## src/rtl/spi_pkg.sv

```systemverilog
// Shared constants and types for the SPI byte transceiver.
package spi_pkg;

  localparam int SPI_BITS_PER_BYTE = 8;
  localparam logic [SPI_BITS_PER_BYTE-1:0] IDLE_TX_DFLT = 8'h00;

  typedef logic [2:0] bit_cnt_t;

endpackage

```

## src/rtl/spi_pin_sync.sv

```systemverilog
// Multi-flop pin synchroniser with a history flop for single-cycle edge pulses.
module spi_pin_sync #(
  parameter int   SYNC_STAGES = 2,
  parameter logic RST_VAL     = 1'b0
) (
  input  logic clk,
  input  logic rst_n,
  input  logic pin,
  output logic level,
  output logic rise,
  output logic fall
);

  logic [SYNC_STAGES-1:0] chain_q;
  logic                   hist_q;

  always_ff @(posedge clk or negedge rst_n) begin
    if (!rst_n) begin
      chain_q <= {SYNC_STAGES{RST_VAL}};
      hist_q  <= RST_VAL;
    end else begin
      chain_q <= {chain_q[SYNC_STAGES-2:0], pin};
      hist_q  <= chain_q[SYNC_STAGES-1];
    end
  end

  assign level = chain_q[SYNC_STAGES-1];
  assign rise  = level & ~hist_q;
  assign fall  = ~level & hist_q;

endmodule

```

## src/rtl/spi_byte_trx.sv

```systemverilog
// Mode-0 MSB-first SPI slave: byte receive with pop strobe, one response byte per slot on miso.
module spi_byte_trx
  import spi_pkg::*;
#(
  parameter int         SYNC_STAGES = 2,
  parameter logic [7:0] IDLE_TX     = IDLE_TX_DFLT
) (
  input  logic       clk,
  input  logic       rst_n,
  input  logic       sck,
  input  logic       mosi,
  input  logic       ss,
  output logic       miso,
  output logic       rst_o,
  output logic [7:0] data_o,
  output logic       ack_pop_o,
  input  logic [7:0] data_i,
  input  logic       ack_i,
  output logic       tx_underrun_o
);

  localparam bit_cnt_t LAST_BIT = bit_cnt_t'(SPI_BITS_PER_BYTE - 1);

  logic sck_lvl, sck_rise, sck_fall;
  logic ss_lvl, ss_rise, ss_fall;
  logic unused_ss_edges;
  logic [SYNC_STAGES-1:0] mosi_sync_q;
  logic mosi_lvl;

  bit_cnt_t   bit_cnt;
  logic [7:0] rx_sr;
  logic [7:0] tx_sr;
  logic [7:0] hold_q;
  logic       hold_vld;
  logic       byte_done;
  logic       slot_pend;
  logic       slot_edge;

  spi_pin_sync #(.SYNC_STAGES(SYNC_STAGES), .RST_VAL(1'b0)) u_sck_sync (
    .clk(clk), .rst_n(rst_n), .pin(sck), .level(sck_lvl), .rise(sck_rise), .fall(sck_fall)
  );

  // ss resets to deselected so the engine is held in reset until a real select arrives.
  spi_pin_sync #(.SYNC_STAGES(SYNC_STAGES), .RST_VAL(1'b1)) u_ss_sync (
    .clk(clk), .rst_n(rst_n), .pin(ss), .level(ss_lvl), .rise(ss_rise), .fall(ss_fall)
  );

  // Deselect is level-driven, so a mid-byte ss rise needs no special handling.
  assign unused_ss_edges = ss_rise | ss_fall | sck_lvl;

  always_ff @(posedge clk or negedge rst_n) begin
    if (!rst_n) mosi_sync_q <= '0;
    else        mosi_sync_q <= {mosi_sync_q[SYNC_STAGES-2:0], mosi};
  end

  assign mosi_lvl  = mosi_sync_q[SYNC_STAGES-1];
  assign slot_edge = sck_fall && slot_pend && (bit_cnt == '0);

  always_ff @(posedge clk or negedge rst_n) begin
    if (!rst_n) begin
      rst_o         <= 1'b1;
      data_o        <= 8'h00;
      ack_pop_o     <= 1'b0;
      miso          <= 1'b0;
      tx_underrun_o <= 1'b0;
      bit_cnt       <= '0;
      rx_sr         <= 8'h00;
      tx_sr         <= IDLE_TX;
      hold_q        <= 8'h00;
      hold_vld      <= 1'b0;
      byte_done     <= 1'b0;
      slot_pend     <= 1'b0;
    end else begin
      // NOTE: strobes default low here with non-blocking assigns; a later assign in this block wins.
      ack_pop_o     <= 1'b0;
      tx_underrun_o <= 1'b0;
      byte_done     <= 1'b0;
      rst_o         <= ss_lvl;
      miso          <= ss_lvl ? 1'b0 : tx_sr[7];

      if (byte_done) begin
        data_o    <= rx_sr;
        ack_pop_o <= 1'b1;
      end

      if (ss_lvl) begin
        bit_cnt   <= '0;
        hold_vld  <= 1'b0;
        tx_sr     <= IDLE_TX;
        slot_pend <= 1'b0;
      end else begin
        if (sck_rise) begin
          rx_sr   <= {rx_sr[6:0], mosi_lvl};
          bit_cnt <= bit_cnt + 3'd1;
          if (bit_cnt == LAST_BIT) begin
            byte_done <= 1'b1;
            slot_pend <= 1'b1;
          end
        end

        if (slot_edge) begin
          slot_pend <= 1'b0;
          hold_vld  <= 1'b0;
          if (ack_i) begin
            tx_sr <= data_i;
          end else if (hold_vld) begin
            tx_sr <= hold_q;
          end else begin
            tx_sr         <= IDLE_TX;
            tx_underrun_o <= 1'b1;
          end
        end else begin
          if (sck_fall) tx_sr <= {tx_sr[6:0], 1'b0};
          if (ack_i) begin
            hold_q   <= data_i;
            hold_vld <= 1'b1;
          end
        end
      end
    end
  end

endmodule

```

## config.mk

```make
export PLATFORM = asap7
export DESIGN_NAME = spi_byte_trx
export DESIGN_NICKNAME = d
export VERILOG_FILES = /design/src/rtl/spi_pkg.sv /design/src/rtl/spi_pin_sync.sv /design/src/rtl/spi_byte_trx.sv
export SDC_FILE = /design/constraint.sdc
export NUM_CORES = 1
export LEC_CHECK = 0
export BUFFER_PORTS_ARGS = -buffer_cell BUFx4_ASAP7_75t_R
export CORE_MARGIN = 1.5
export CORE_UTILIZATION = 58
export CORNER = BC
export DETAILED_ROUTE_END_ITERATION = 16
export PLACE_DENSITY = 0.88
export RECOVER_POWER = 100
export SETUP_SLACK_MARGIN = 5.0
export SLEW_MARGIN = 20
export SYNTH_ARGS = -nofsm -noshare
export SYNTH_HDL_FRONTEND = slang
export SYNTH_SLANG_ARGS = --single-unit
```

## constraint.sdc

```tcl
# times in ps, capacitances in fF
create_clock -name clk -period 220 [get_ports clk]
set_clock_uncertainty 10 [all_clocks]
set_input_delay 22 -clock clk [delete_from_list [all_inputs] [get_ports clk]]
set_output_delay 22 -clock clk [all_outputs]
set_load 1 [all_outputs]
```

# Word level (Yosys, flattened, before mapping)

Cells that the tools add are included.
Widths: inputs -> output; s select.

Divide/modulo/power cells: 0
Add/sub/neg operators: 1
Bitwise operators: 6
Reductions and logical operators: 11
Magnitude comparators: 0
Multiply operators: 0
Multiplexer cells: 23
Shift-type cells: 0
Equality and inequality tests: 1

Operator list:

| kind                | number |
|---|---|
| $mux 8              | 5 |
| $mux 1              | 16 |
| $reduce_bool 3->1   | 4 |
| $mux 3              | 2 |
| $not 1->1           | 4 |
| $reduce_and 2->1    | 2 |
| $add 3x1->3 const B | 1 |
| $eq 3x3->1 const B  | 1 |
| $logic_not 3->1     | 1 |
| $reduce_and 3->1    | 1 |
| $and 1x1->1         | 2 |
| $logic_and 1x1->1   | 2 |
| $reduce_bool 2->1   | 1 |

Bits in writable memories: 0
Output and inout bits: 12
Memory bits (read-only): 0
Memories: 0
Logic and storage cells: 58
Bits in registers: 49
Bits of input ports: 14
Bits in latches: 0

# Longest topological paths before layout

Gate-level depths: netlist (run 1).

Depth in word-level cells: 6
Mapped depth: 6
Depth with buffers taken out: 4

# Modules after synthesis

From an unflattened synthesis (run 1), not the netlist that was laid out.

Cell total of the unflattened synthesis: 202
Area total of the unflattened synthesis: 32.805 µm²

By module, submodules not included:

| module       | instances | sequential area each (µm²) | cells each | area an instance (µm²) |
|---|---|---|---|---|
| spi_byte_trx | 1         | 16.680                     | 186        | 29.714 |
| spi_pin_sync | 2         | 1.137                      | 8          | 1.545 |

# Worst setup path before layout (run 1)

Ideal clock, no wire load.

Path type: register to register
From: register bit_cnt[2]
To: register hold_q[1]
Data required time: 194.5 ps
Stages on the path, launching flop included: 6
Arrival time: 144.2 ps
Buffers on the path: 1
Slack: 50.3 ps
Period minus slack after synthesis: 169.7 ps
Cell sequence: DFFASRHQNx1 > INVx2 > OR4x2 > OA211x2 > BUFx6f > OAI22x1

Longest elaborated chain between the ends: 4

Ends and longest elaborated chain:

| element                    | RTL line            | RTL |
|---|---|---|
| from (decl)                | spi_byte_trx.sv:30  | `bit_cnt_t bit_cnt;` |
| from (signal assigned)     | spi_byte_trx.sv:94  | `bit_cnt <= bit_cnt + 3'd1;` |
| $logic_not 3->1            | spi_byte_trx.sv:57  | `assign slot_edge = sck_fall && slot_pend && (bit_cnt == '0);` |
| $logic_and 1x1->1          | spi_byte_trx.sv:57  |  |
| $not 1->1 (no line)        | --                  |  |
| $reduce_and 3->1 (no line) | --                  |  |
| to (signal assigned)       | spi_byte_trx.sv:115 | `hold_q <= data_i;` |
| to (decl)                  | spi_byte_trx.sv:33  | `logic [7:0] hold_q;` |

Every way passes these cells.
A chain may end at the register's enable or synchronous reset.

# Final worst setup path (run 1)

From: register bit_cnt[2]
To: register hold_q[5]

Same word-level chain as after synthesis.

==> Flow_metrics.wiki, run 1 <==
{| class="wikitable"
! Metric !! Value
|-
| Status || completed
|-
| Capturing element of the worst setup path || hold_q[5]
|-
| DRC violations left || 0
|-
| Resized cells post-CTS || 0
|-
| Vias || roughly 2100
|-
| Syn-to-layout area delta || 25.13%
|-
| Crit-path max FO || 8
|-
| Initial DRC Count || 48
|-
| Normalized max-slew margin || 0.5209
|-
| Period utilization || 0.8651
|-
| Number of optimization iterations in the first detailed-route pass || 4
|-
| Share of Yosys cell area claimed by the top area cell type || 0.5677
|-
| Final number of hold-violating endpoints || 0
|-
| Vertical die dimension || roughly 11 µm
|-
| GRT Util Overall || 0.06160
|-
| Crit path from || bit_cnt[2]
|-
| Std cell rows || 27
|-
| Number of failing setup endpoints in the final timing report || 0
|-
| Most numerous cell types in the synthesized netlist || DFFASRHQNx1_ASAP7_75t_R, INVx1_ASAP7_75t_R, NAND2x1_ASAP7_75t_R
|-
| Final weighted congestion in routability-driven placement || about 0.51
|-
| Clock group share of total power || 0.305
|-
| Proportion of synthesized chip area in sequential cells || 0.5677
|-
| Leakage power || 18.46 nW
|-
| Unrepaired setup endpoints after global routing || no
|-
| Wirelength per Cell || approximately 1.5 µm
|-
| FF/Latch Area || approximately 19 µm²
|-
| Share of total power consumed by net switching || 0.3277
|-
| CP Cell Sequence || INVx2, OR4x1, OA211x2, OAI22x1
|-
| Min-delay worst type || input port to flip-flop
|-
| Number of ports placed on the die boundary || 26
|-
| Number of inserted diodes || 0
|-
| Detail Placement HPWL || around 370 µm
|-
| Dominant synthesized flop cell || DFFASRHQNx1_ASAP7_75t_R
|-
| Ratio of cells with drive above 1 in the final layout || 0.3485
|-
| R2R Setup Slk || 30 ps
|-
| Most common cell in the synthesized netlist || DFFASRHQNx1_ASAP7_75t_R
|-
| Internal power component || 0.3642 mW
|-
| Via-per-instance ratio || slightly below 6
|-
| Endpoint arrival time on the critical path || roughly 210 ps
|-
| Die X-Extent || about 11 µm
|-
| Full die area || around 110 µm²
|-
| Worst path max stage delay || between 50 and 60 ps
|-
| Root buf cell || BUFx2_ASAP7_75t_R
|-
| Aggregate routed wire length || ~530 µm
|-
| Post-Synthesis Mean Instance Area || 0.1588 µm²
|-
| Buffers added on ports || 25
|-
| Clock slew seen by the registers of the worst setup and hold paths || 31 ps
|-
| Post-CTS Setup Repair Bufs || 0
|-
| Placeable Area || around 54 µm²
|-
| Share of total power in combinational logic || 0.160
|-
| FMAX || around 5300 MHz
|-
| Cell type with the largest total area after synthesis || DFFASRHQNx1_ASAP7_75t_R
|-
| Worst Reg-to-Reg Cells || 4
|-
| Worst Path Class, Setup || flip-flop to flip-flop
|-
| H-tree Lvls || 2
|-
| Flip-flop and latch count after synthesis || 49
|-
| Via count of the first global-routing pass || about 2000
|-
| Total of fill cells in the finished design || 270
|-
| Combined buffer and inverter count along the critical path || 1
|-
| Worst EP required || about 240 ps
|-
| VDD IR max || between 4 and 5 mV
|-
| Area contributors post-synth || DFFASRHQNx1_ASAP7_75t_R, OA21x2_ASAP7_75t_R, NAND2x1_ASAP7_75t_R, AND3x1_ASAP7_75t_R, INVx1_ASAP7_75t_R
|-
| CP delay by family, top || compound AO/OA/AOI/OAI gates
|-
| Max Slew Vio Count || 0
|-
| Switching Power || roughly 0.18 mW
|-
| Power density normalized to cell area || around 13000 nW/µm²
|-
| FFs w/ async S/R, synth || 1.000
|-
| DRT antenna net count || 0
|-
| Worst Max-Slew Pin Slew || between 150 and 200 ps
|-
| First-pass GRT wire length || approximately 910 µm
|-
| Cell area after technology mapping || 32.72 µm²
|-
| Reg2Reg Launch Point || bit_cnt[2]
|-
| CTS tree || done
|-
| CP Launch Type || flip-flop
|-
| Syn. warnings || 1
|-
| Total of hold buffers inserted after clock tree synthesis || 29
|-
| Final min period || 190.3 ps
|-
| Count of cell types in the netlist || 29
|-
| Clk sinks || 49
|-
| Instance count of the mapped netlist || 206
|-
| Largest net degree at the start of global routing || 47
|-
| Inserted Clock Buffers || 5
|-
| Sequential cell fraction of total power || 0.535
|-
| Number of maximum-capacitance violations || 0
|-
| Area used by multi-input combinational logic || 11.56 µm²
|-
| Hold Worst Slack || 7.015 ps
|-
| Effective utilization at floorplan || 0.6023
|-
| Worst skew pair latency || ~41 ps
|-
| Summed negative setup slack over all endpoints || 0 ps
|-
| Post-route total power || 0.5417 mW
|-
| Max stage delay cell, worst path || DFFASRHQNx1_ASAP7_75t_R
|-
| Levels on crit path || 4
|-
| Capturing point of the worst reg2reg path || hold_q[5]
|-
| Net count reported at finish || between 300 and 400
|-
| Global route total overflow || 0
|-
| Clock Tree Buf Depth || 2
|-
| CP Capture Type || flip-flop
|}
-- final cells by class --
type,instances,share of cell area
inverters,35,0.03811
repair buffers,56,0.1182
clock inverters,1,0.001781
well taps,54,0.03846
clock buffers,7,0.01496
multi-input cells,110,0.2824
flip-flops and latches,49,0.4537
tie cells,49,0.05235
-- cell usage in the layout, fill, tap and decap left out, types with 3 or more instances in the layout --
cell	instances
AND3x1_ASAP7_75t_R	17
NOR2x1_ASAP7_75t_R	3
DFFASRHQNx1_ASAP7_75t_R	49
OAI22x1_ASAP7_75t_R	7
TIEHIx1_ASAP7_75t_R	49
AND2x2_ASAP7_75t_R	12
NAND2x1_ASAP7_75t_R	18
OR3x1_ASAP7_75t_R	3
INVx1_ASAP7_75t_R	33
OA211x2_ASAP7_75t_R	3
BUFx2_ASAP7_75t_R	35
AOI21x1_ASAP7_75t_R	7
OAI21x1_ASAP7_75t_R	7
AO221x2_ASAP7_75t_R	6
BUFx4_ASAP7_75t_R	25
OA21x2_ASAP7_75t_R	16
-- worst min-delay path by stage --
stage                            endpoint   from  slack [ps]  cells past startpoint
finish              u_sck_sync.chain_q[0]    sck           7                      4
global route        u_sck_sync.chain_q[0]    sck           6                      4
global placement    u_sck_sync.chain_q[0]    sck          18                      1
detailed placement   u_ss_sync.chain_q[0]     ss          18                      1
CTS                  u_ss_sync.chain_q[0]     ss           7                      4
floorplan                           rst_o  rst_n         -14                      0
-- kinds of logic (layout without fill, tap and decap cells) --
kind of cell,after synthesis,after routing,synth area share
DFF,49,49,0.5677
xor gates and xnor gates,1,1,0.004902
AOI/OAI and AO/OA,51,51,0.1903
buffers and inverters,46,99,0.07709
other,1,49,0.001337
and+or+nand+nor,58,58,0.1586
-- per-stage QoR --
step | instances | cell area (µm²) | setup slack, ps | util
2_1_floorplan | 254 | 34.82 | 50.33 | -
6_report | 361 | 40.94 | 29.68 | 0.7536
4_1_cts | 361 | 40.97 | 34.63 | 0.7542
3_3_place_gp | 324 | 38.17 | 43.34 | 0.7026
5_1_grt | 361 | 40.94 | 23.83 | 0.7536
3_5_place_dp | 324 | 38.17 | 40.79 | 0.7026
-- registers in the layout, indices dropped and copies added, names as in the netlist --
signal	flops
rst_o	1
tx_sr	8
bit_cnt	3
u_sck_sync.chain_q	2
rx_sr	8
data_o	8
miso	1
u_ss_sync.chain_q	2
slot_pend	1
u_sck_sync.hist_q	1
hold_q	8
mosi_sync_q	2
hold_vld	1
tx_underrun_o	1
byte_done	1
ack_pop_o	1
-- tightest hold or removal path, stage by stage --
cell,delay [ps]
BUFx2_ASAP7_75t_R,10
BUFx2_ASAP7_75t_R,12
BUFx4_ASAP7_75t_R,17
BUFx2_ASAP7_75t_R,13
-- per-layer routing --
| layer | up-vias | wire length, µm | GRT usage |
|---|---|---|---|
| M1 | 830 | - | - |
| M2 | 1159 | 188 | 0.1328 |
| M3 | 134 | 265 | 0.1256 |
| M4 | 14 | 65 | 0.02592 |
| M5 | 0 | 11 | 0.01586 |
| M6 | 0 | 0 | 0 |
| M7 | - | 0 | 0 |
-- power by group through the flow --
| stage | sequential, mW | clock (mW) | combinational (mW) |
|---|---|---|---|
| finish | 0.290 | 0.165 | 0.0865 |
| CTS | 0.290 | 0.166 | 0.0860 |
| global placement | 0.297 | 0 | 0.0733 |
| detailed placement | 0.297 | 0 | 0.0747 |
| floorplan | 0.292 | 0 | 0.0597 |
| global route | 0.292 | 0.175 | 0.0914 |
No activity file was read; power rests on OpenSTA's default activity.
==> inputs of run 2 (changes only) <==
--- a/config.mk
+++ b/config.mk
@@ -11,7 +11,6 @@
 export CORNER = BC
 export DETAILED_ROUTE_END_ITERATION = 16
 export PLACE_DENSITY = 0.88
-export RECOVER_POWER = 100
 export SETUP_SLACK_MARGIN = 5.0
 export SLEW_MARGIN = 20
 export SYNTH_ARGS = -nofsm -noshare
==> run 2 against run 1 <==
- clock power hardly changed
- combinational power hardly changed
- sequential power hardly changed
- die area stayed put
- setup slack better by 3.2 ps
- critical path depth stayed put
- count of clock-buffer cells in the layout stayed put
- first-iteration DRC count is 6.3% higher
- register-to-register slack better by 3 ps
- power hardly changed
- sequential share of layout area hardly changed
- critical path type unchanged
- highest routed layer unchanged
==> Flow_metrics.wiki, run 2 (same netlist as run 1, synthesis figures left out) <==
{| class="wikitable"
! Metric !! Value
|-
| Total of hold buffers inserted after clock tree synthesis || 29
|-
| Capturing point of the worst reg2reg path || hold_q[5]
|-
| Initial DRC Count || 51
|-
| Net count reported at finish || 320
|-
| Cell count after placement || ~320
|-
| First-pass GRT wire length || ~900 µm
|-
| Worst skew pair latency || about 41 ps
|-
| WHS Path Cells || 4
|-
| Placeable Area || ~54 µm²
|-
| Leakage power || about 19 nW
|-
| Unrepaired setup endpoints after global routing || no
|-
| Ratio of cells with drive above 1 in the final layout || 0.3550
|-
| Effective utilization at floorplan || 0.6023
|-
| Syn-to-layout area delta || 25.22%
|-
| Worst Path Class, Setup || flip-flop to flip-flop
|-
| Clock slew seen by the registers of the worst setup and hold paths || around 32 ps
|-
| Power density normalized to cell area || about 13000 nW/µm²
|-
| Number of optimization iterations in the first detailed-route pass || 2
|-
| Period utilization || 0.8507
|-
| Summed negative setup slack over all endpoints || 0 ps
|-
| CP delay by family, top || compound AO/OA/AOI/OAI gates
|-
| Total of fill cells in the finished design || roughly 270
|-
| CTS tree || done
|-
| Root buf cell || BUFx2_ASAP7_75t_R
|-
| Via-per-instance ratio || around 6
|-
| Largest net degree at the start of global routing || 47
|-
| Die X-Extent || about 11 µm
|-
| VDD IR max || between 4 and 5 mV
|-
| Min-delay worst type || input port to flip-flop
|-
| Final weighted congestion in routability-driven placement || slightly above 0.5
|-
| Worst path max stage delay || 54 ps
|-
| Full die area || 110.5 µm²
|-
| Min-delay src || sck
|-
| Inserted Clock Buffers || 5
|-
| Number of maximum-capacitance violations || 0
|-
| Max stage delay cell, worst path || DFFASRHQNx1_ASAP7_75t_R
|-
| CP Capture Type || flip-flop
|-
| Global route total overflow || 0
|-
| Count of placed standard cells in the final layout, fillers left out || ~360
|-
| Endpoint arrival time on the critical path || a little over 200 ps
|-
| Via count of the first global-routing pass || around 2000
|-
| Vias || 2156
|-
| Vertical die dimension || ~11 µm
|-
| Number of ports placed on the die boundary || 26
|-
| Normalized max-slew margin || 0.5116
|-
| Reg2Reg Launch Point || bit_cnt[2]
|-
| Max Slew Vio Count || 0
|-
| FMAX || roughly 5300 MHz
|-
| Combined buffer and inverter count along the critical path || 1
|-
| Clock Tree Buf Depth || 2
|-
| Number of failing setup endpoints in the final timing report || 0
|-
| Buffers added on ports || 25
|-
| Worst Reg-to-Reg Cells || 4
|-
| Aggregate routed wire length || 533 µm
|-
| Final number of hold-violating endpoints || 0
|-
| DRT antenna net count || 0
|-
| Resized cells post-CTS || 0
|-
| Final min period || 187.1 ps
|-
| Clk sinks || 49
|-
| CP Cell Sequence || INVx2, OR4x2, OA211x2, OAI22x1
|-
| DRC violations left || 0
|-
| Worst Max-Slew Pin Slew || between 150 and 200 ps
|-
| Detail Placement HPWL || around 370 µm
|-
| CP Launch Type || flip-flop
|-
| Status || completed
|-
| Post-CTS Setup Repair Bufs || 0
|-
| Number of inserted diodes || 0
|-
| Std cell rows || 27
|-
| R2R Setup Slk || 33 ps
|-
| Worst EP required || around 240 ps
|-
| Post-route total power || between 0.5 and 0.6 mW
|-
| Finished Core Util || 0.7542
|-
| GRT Util Overall || 0.06160
|-
| Wirelength per Cell || about 1.5 µm
|-
| H-tree Lvls || 2
|-
| Hold Path Sink || u_sck_sync.chain_q[0]
|-
| Commonest cells after routing, fill and taps aside || DFFASRHQNx1_ASAP7_75t_R, TIEHIx1_ASAP7_75t_R, BUFx2_ASAP7_75t_R
|-
| Crit-path max FO || 8
|}
-- run 2: layer usage --
layer	GRT usage	wire [µm]	up-vias
M6	0	0	0
M2	0.1328	189	1170
M4	0.02592	68	13
M5	0.01586	11	0
M7	0	0	-
M1	-	-	830
M3	0.1256	263	143
-- run 2: worst register-to-register path, stage delays in order (launching register included) --
cell and delay, ps:
DFFASRHQNx1_ASAP7_75t_R 54, INVx2_ASAP7_75t_R 10, OR4x2_ASAP7_75t_R 40, OA211x2_ASAP7_75t_R 42, OAI22x1_ASAP7_75t_R 17
-- run 2: report_power, final --
part / internal (mW) / total, mW / switching, mW
sequential: 0.263 / 0.290 / 0.0270
clock: 0.0600 / 0.165 / 0.105
combinational: 0.0413 / 0.0866 / 0.0453
total: 0.364 / 0.542 / 0.178
-- run 2: final cells by class --
type | instances | area [µm²] | share of cell area
Inverter | 35 | 1.575 | 0.03843
Clock buffer | 7 | 0.6124 | 0.01495
Multi-Input combinational cell | 110 | 11.58 | 0.2826
Clock inverter | 1 | 0.07290 | 0.001779
Tie cell | 49 | 2.143 | 0.05231
Timing Repair Buffer | 56 | 4.841 | 0.1181
Tap cell | 54 | 1.575 | 0.03843
Sequential cell | 49 | 18.57 | 0.4534
-- run 2: metrics by stage --
stage          cell area, µm²  hold slack, ps  setup WS, ps
6_report                40.97           6.612         32.85
5_1_grt                 40.97           5.866         28.42
4_1_cts                 40.97           6.774         34.63
3_5_place_dp            38.17           18.29         40.79
3_3_place_gp            38.17           18.25         43.34
2_1_floorplan           34.82          -13.79         50.33
-- run 2: worst max-delay path by stage --
stage               start  slack [ps]  depth (start not counted)        end
5_1_grt        bit_cnt[0]          28                          4  hold_q[5]
6_report       bit_cnt[2]          33                          4  hold_q[5]
2_1_floorplan  bit_cnt[2]          50                          5  hold_q[1]
3_5_place_dp   bit_cnt[2]          41                          4  hold_q[5]
4_1_cts        bit_cnt[2]          35                          4  hold_q[5]
3_3_place_gp   bit_cnt[2]          43                          4  hold_q[4]
==> inputs of run 3 (changes only) <==
--- a/config.mk
+++ b/config.mk
@@ -10,7 +10,7 @@
 export CORE_UTILIZATION = 58
 export CORNER = BC
 export DETAILED_ROUTE_END_ITERATION = 16
-export PLACE_DENSITY = 0.88
+export PLACE_DENSITY = 0.8
 export SETUP_SLACK_MARGIN = 5.0
 export SLEW_MARGIN = 20
 export SYNTH_ARGS = -nofsm -noshare
==> run 3 against run 2 <==
- global-route usage down 0.077 points
- utilization up 0.13 points
- flip-flop and latch count unchanged
- wire length down 1.5%
- via count up 3.9%
- count of clock-buffer cells in the layout unchanged
- register-to-register slack about the same
- clock power about the same
- power about the same
==> Flow_metrics.wiki, run 3 (same netlist as run 1, synthesis figures left out) <==
{| class="wikitable"
! Metric !! Value
|-
| Largest net degree at the start of global routing || 47
|-
| H-tree Lvls || 2
|-
| Period utilization || 0.8542
|-
| Aggregate routed wire length || 525 µm
|-
| Levels on crit path || 4
|-
| DRT antenna net count || 0
|-
| Net count reported at finish || ~320
|-
| Resized cells post-CTS || 0
|-
| Vertical die dimension || between 10 and 15 µm
|-
| Placeable Area || 54.33 µm²
|-
| Worst Reg-to-Reg Cells || 4
|-
| Capturing point of the worst reg2reg path || hold_q[4]
|-
| Max stage delay cell, worst path || DFFASRHQNx1_ASAP7_75t_R
|-
| Detail Placement HPWL || 356.5 µm
|-
| Unrepaired setup endpoints after global routing || no
|-
| CTS tree || done
|-
| Number of failing setup endpoints in the final timing report || 0
|-
| Reg2Reg Launch Point || bit_cnt[0]
|-
| Effective utilization at floorplan || 0.6023
|-
| Initial DRC Count || 75
|-
| Via-per-instance ratio || 6.188
|-
| Root buf cell || BUFx2_ASAP7_75t_R
|-
| Final number of hold-violating endpoints || 0
|-
| DRC violations left || 0
|-
| Global route total overflow || 0
|-
| VDD IR max || between 3 and 4 mV
|-
| Worst Path Class, Setup || flip-flop to flip-flop
|-
| R2R Setup Slk || between 30 and 40 ps
|-
| Combined buffer and inverter count along the critical path || 1
|-
| Ratio of cells with drive above 1 in the final layout || 0.3571
|-
| Clock Tree Buf Depth || 2
|-
| Crit path from || bit_cnt[0]
|-
| Endpoint arrival time on the critical path || 206 ps
|-
| FMAX || around 5300 MHz
|-
| Summed negative setup slack over all endpoints || 0 ps
|-
| Vias || approximately 2200
|-
| Post-route total power || roughly 0.54 mW
|-
| Worst EP required || approximately 240 ps
|-
| Die X-Extent || roughly 11 µm
|-
| Commonest cells after routing, fill and taps aside || DFFASRHQNx1_ASAP7_75t_R, TIEHIx1_ASAP7_75t_R, BUFx2_ASAP7_75t_R
|-
| Final min period || ~190 ps
|-
| Status || completed
|-
| Buffers added on ports || 25
|-
| Normalized max-slew margin || 0.5372
|-
| Number of ports placed on the die boundary || 26
|-
| Post-CTS Setup Repair Bufs || 0
|-
| Full die area || 110.5 µm²
|-
| Inserted Clock Buffers || 5
|-
| CP delay by family, top || compound AO/OA/AOI/OAI gates
|-
| Final weighted congestion in routability-driven placement || 0.5198
|-
| Worst skew pair latency || 42 ps
|-
| Min-delay worst type || input port to flip-flop
|-
| Worst path max stage delay || around 54 ps
|-
| Capturing element of the worst setup path || hold_q[4]
|-
| Number of inserted diodes || 0
|-
| Via count of the first global-routing pass || 1987
|-
| First-pass GRT wire length || between 800 and 900 µm
|-
| Clk sinks || 49
|-
| Worst Max-Slew Pin Slew || 148.1 ps
|-
| CP Capture Type || flip-flop
|-
| Max Slew Vio Count || 0
|-
| Syn-to-layout area delta || 25.44%
|-
| Number of maximum-capacitance violations || 0
|-
| CP Cell Sequence || INVx1, OR4x2, OA211x2, OAI22x1
|-
| Crit-path max FO || 8
|-
| CP Launch Type || flip-flop
|-
| Number of optimization iterations in the first detailed-route pass || 4
|-
| Clock slew seen by the registers of the worst setup and hold paths || roughly 31 ps
|-
| Power density normalized to cell area || 13220 nW/µm²
|-
| Std cell rows || 27
|-
| GRT Util Overall || 0.06083
|-
| Total of fill cells in the finished design || ~280
|-
| Leakage power || 18.58 nW
|-
| Wirelength per Cell || roughly 1.5 µm
|}
run 3: changes by cell type in the layout (fill, tap and decap cells not counted), sizes merged:
cell,delta
BUF,+1
run 3: through the flow:
| stage | hold slack, ps | instance area, µm² | instances | util | worst slack, ps |
|---|---|---|---|---|---|
| 2_1_floorplan | -13.79 | 34.82 | 254 | - | 50.33 |
| 4_1_cts | 0.0002914 | 40.97 | 361 | 0.7542 | 34.32 |
| 3_5_place_dp | 18.29 | 38.17 | 324 | 0.7026 | 40.72 |
| 3_3_place_gp | 18.27 | 38.17 | 324 | 0.7026 | 40.72 |
| 5_1_grt | 5.466 | 41.04 | 362 | 0.7555 | 26.30 |
| 6_report | 7.049 | 41.04 | 362 | 0.7555 | 32.08 |
run 3: power breakdown:
part	leakage (nW)	internal (mW)	switching [mW]
Sequential	5.38	0.263	0.0271
Combinational	12.7	0.0416	0.0451
Clock	0.462	0.0599	0.106
run 3: worst min path at each step:
| stage | startpoint | depth (start not counted) | to | slack [ps] |
|---|---|---|---|---|
| 6_report | sck | 4 | u_sck_sync.chain_q[0] | 7 |
| 3_3_place_gp | ss | 1 | u_ss_sync.chain_q[0] | 18 |
| 3_5_place_dp | ss | 1 | u_ss_sync.chain_q[0] | 18 |
| 4_1_cts | data_i[3] | 4 | hold_q[3] | 0.0003 |
| 2_1_floorplan | rst_n | 0 | rst_o | -14 |
| 5_1_grt | sck | 4 | u_sck_sync.chain_q[0] | 5 |
run 3: what timing repair did:
| item | 4_1_cts | 5_1_grt |
|---|---|---|
| hold buffers | 29 | 1 |
| hold endpoints to repair | 61 | 1 |
| setup endpoints to repair | 0 | 0 |
run 3: worst register-to-register path, delay by kind of cell, from the launching register on:
family                 cells  stage delay [ps]
buffers and inverters      1               12
AOI/OAI and AO/OA          2               60
DFF                        1               54
and+or+nand+nor            1               38
run 3: final cells by class:
| cell class | count | area [µm²] | area share |
|---|---|---|---|
| flip-flops and latches | 49 | 18.57 | 0.4526 |
| multi-input cells | 110 | 11.58 | 0.2821 |
| clock buffers | 7 | 0.6124 | 0.01492 |
| tie cells | 49 | 2.143 | 0.05222 |
| clock inverters | 1 | 0.07290 | 0.001776 |
| well taps | 54 | 1.575 | 0.03837 |
| repair buffers | 57 | 4.913 | 0.1197 |
| inverters | 35 | 1.575 | 0.03837 |
run 3: per-layer routing:
layer | track usage | routed length [µm] | up-vias | part of all wire
M2 | 0.1309 | 194 | 1253 | 0.37
M6 | 0 | 0 | 0 | 0
M7 | 0 | 0 | - | 0
M4 | 0.02191 | 51 | 12 | 0.097
M3 | 0.1270 | 267 | 143 | 0.51
M1 | - | - | 832 | -
M5 | 0.01586 | 11 | 0 | 0.021
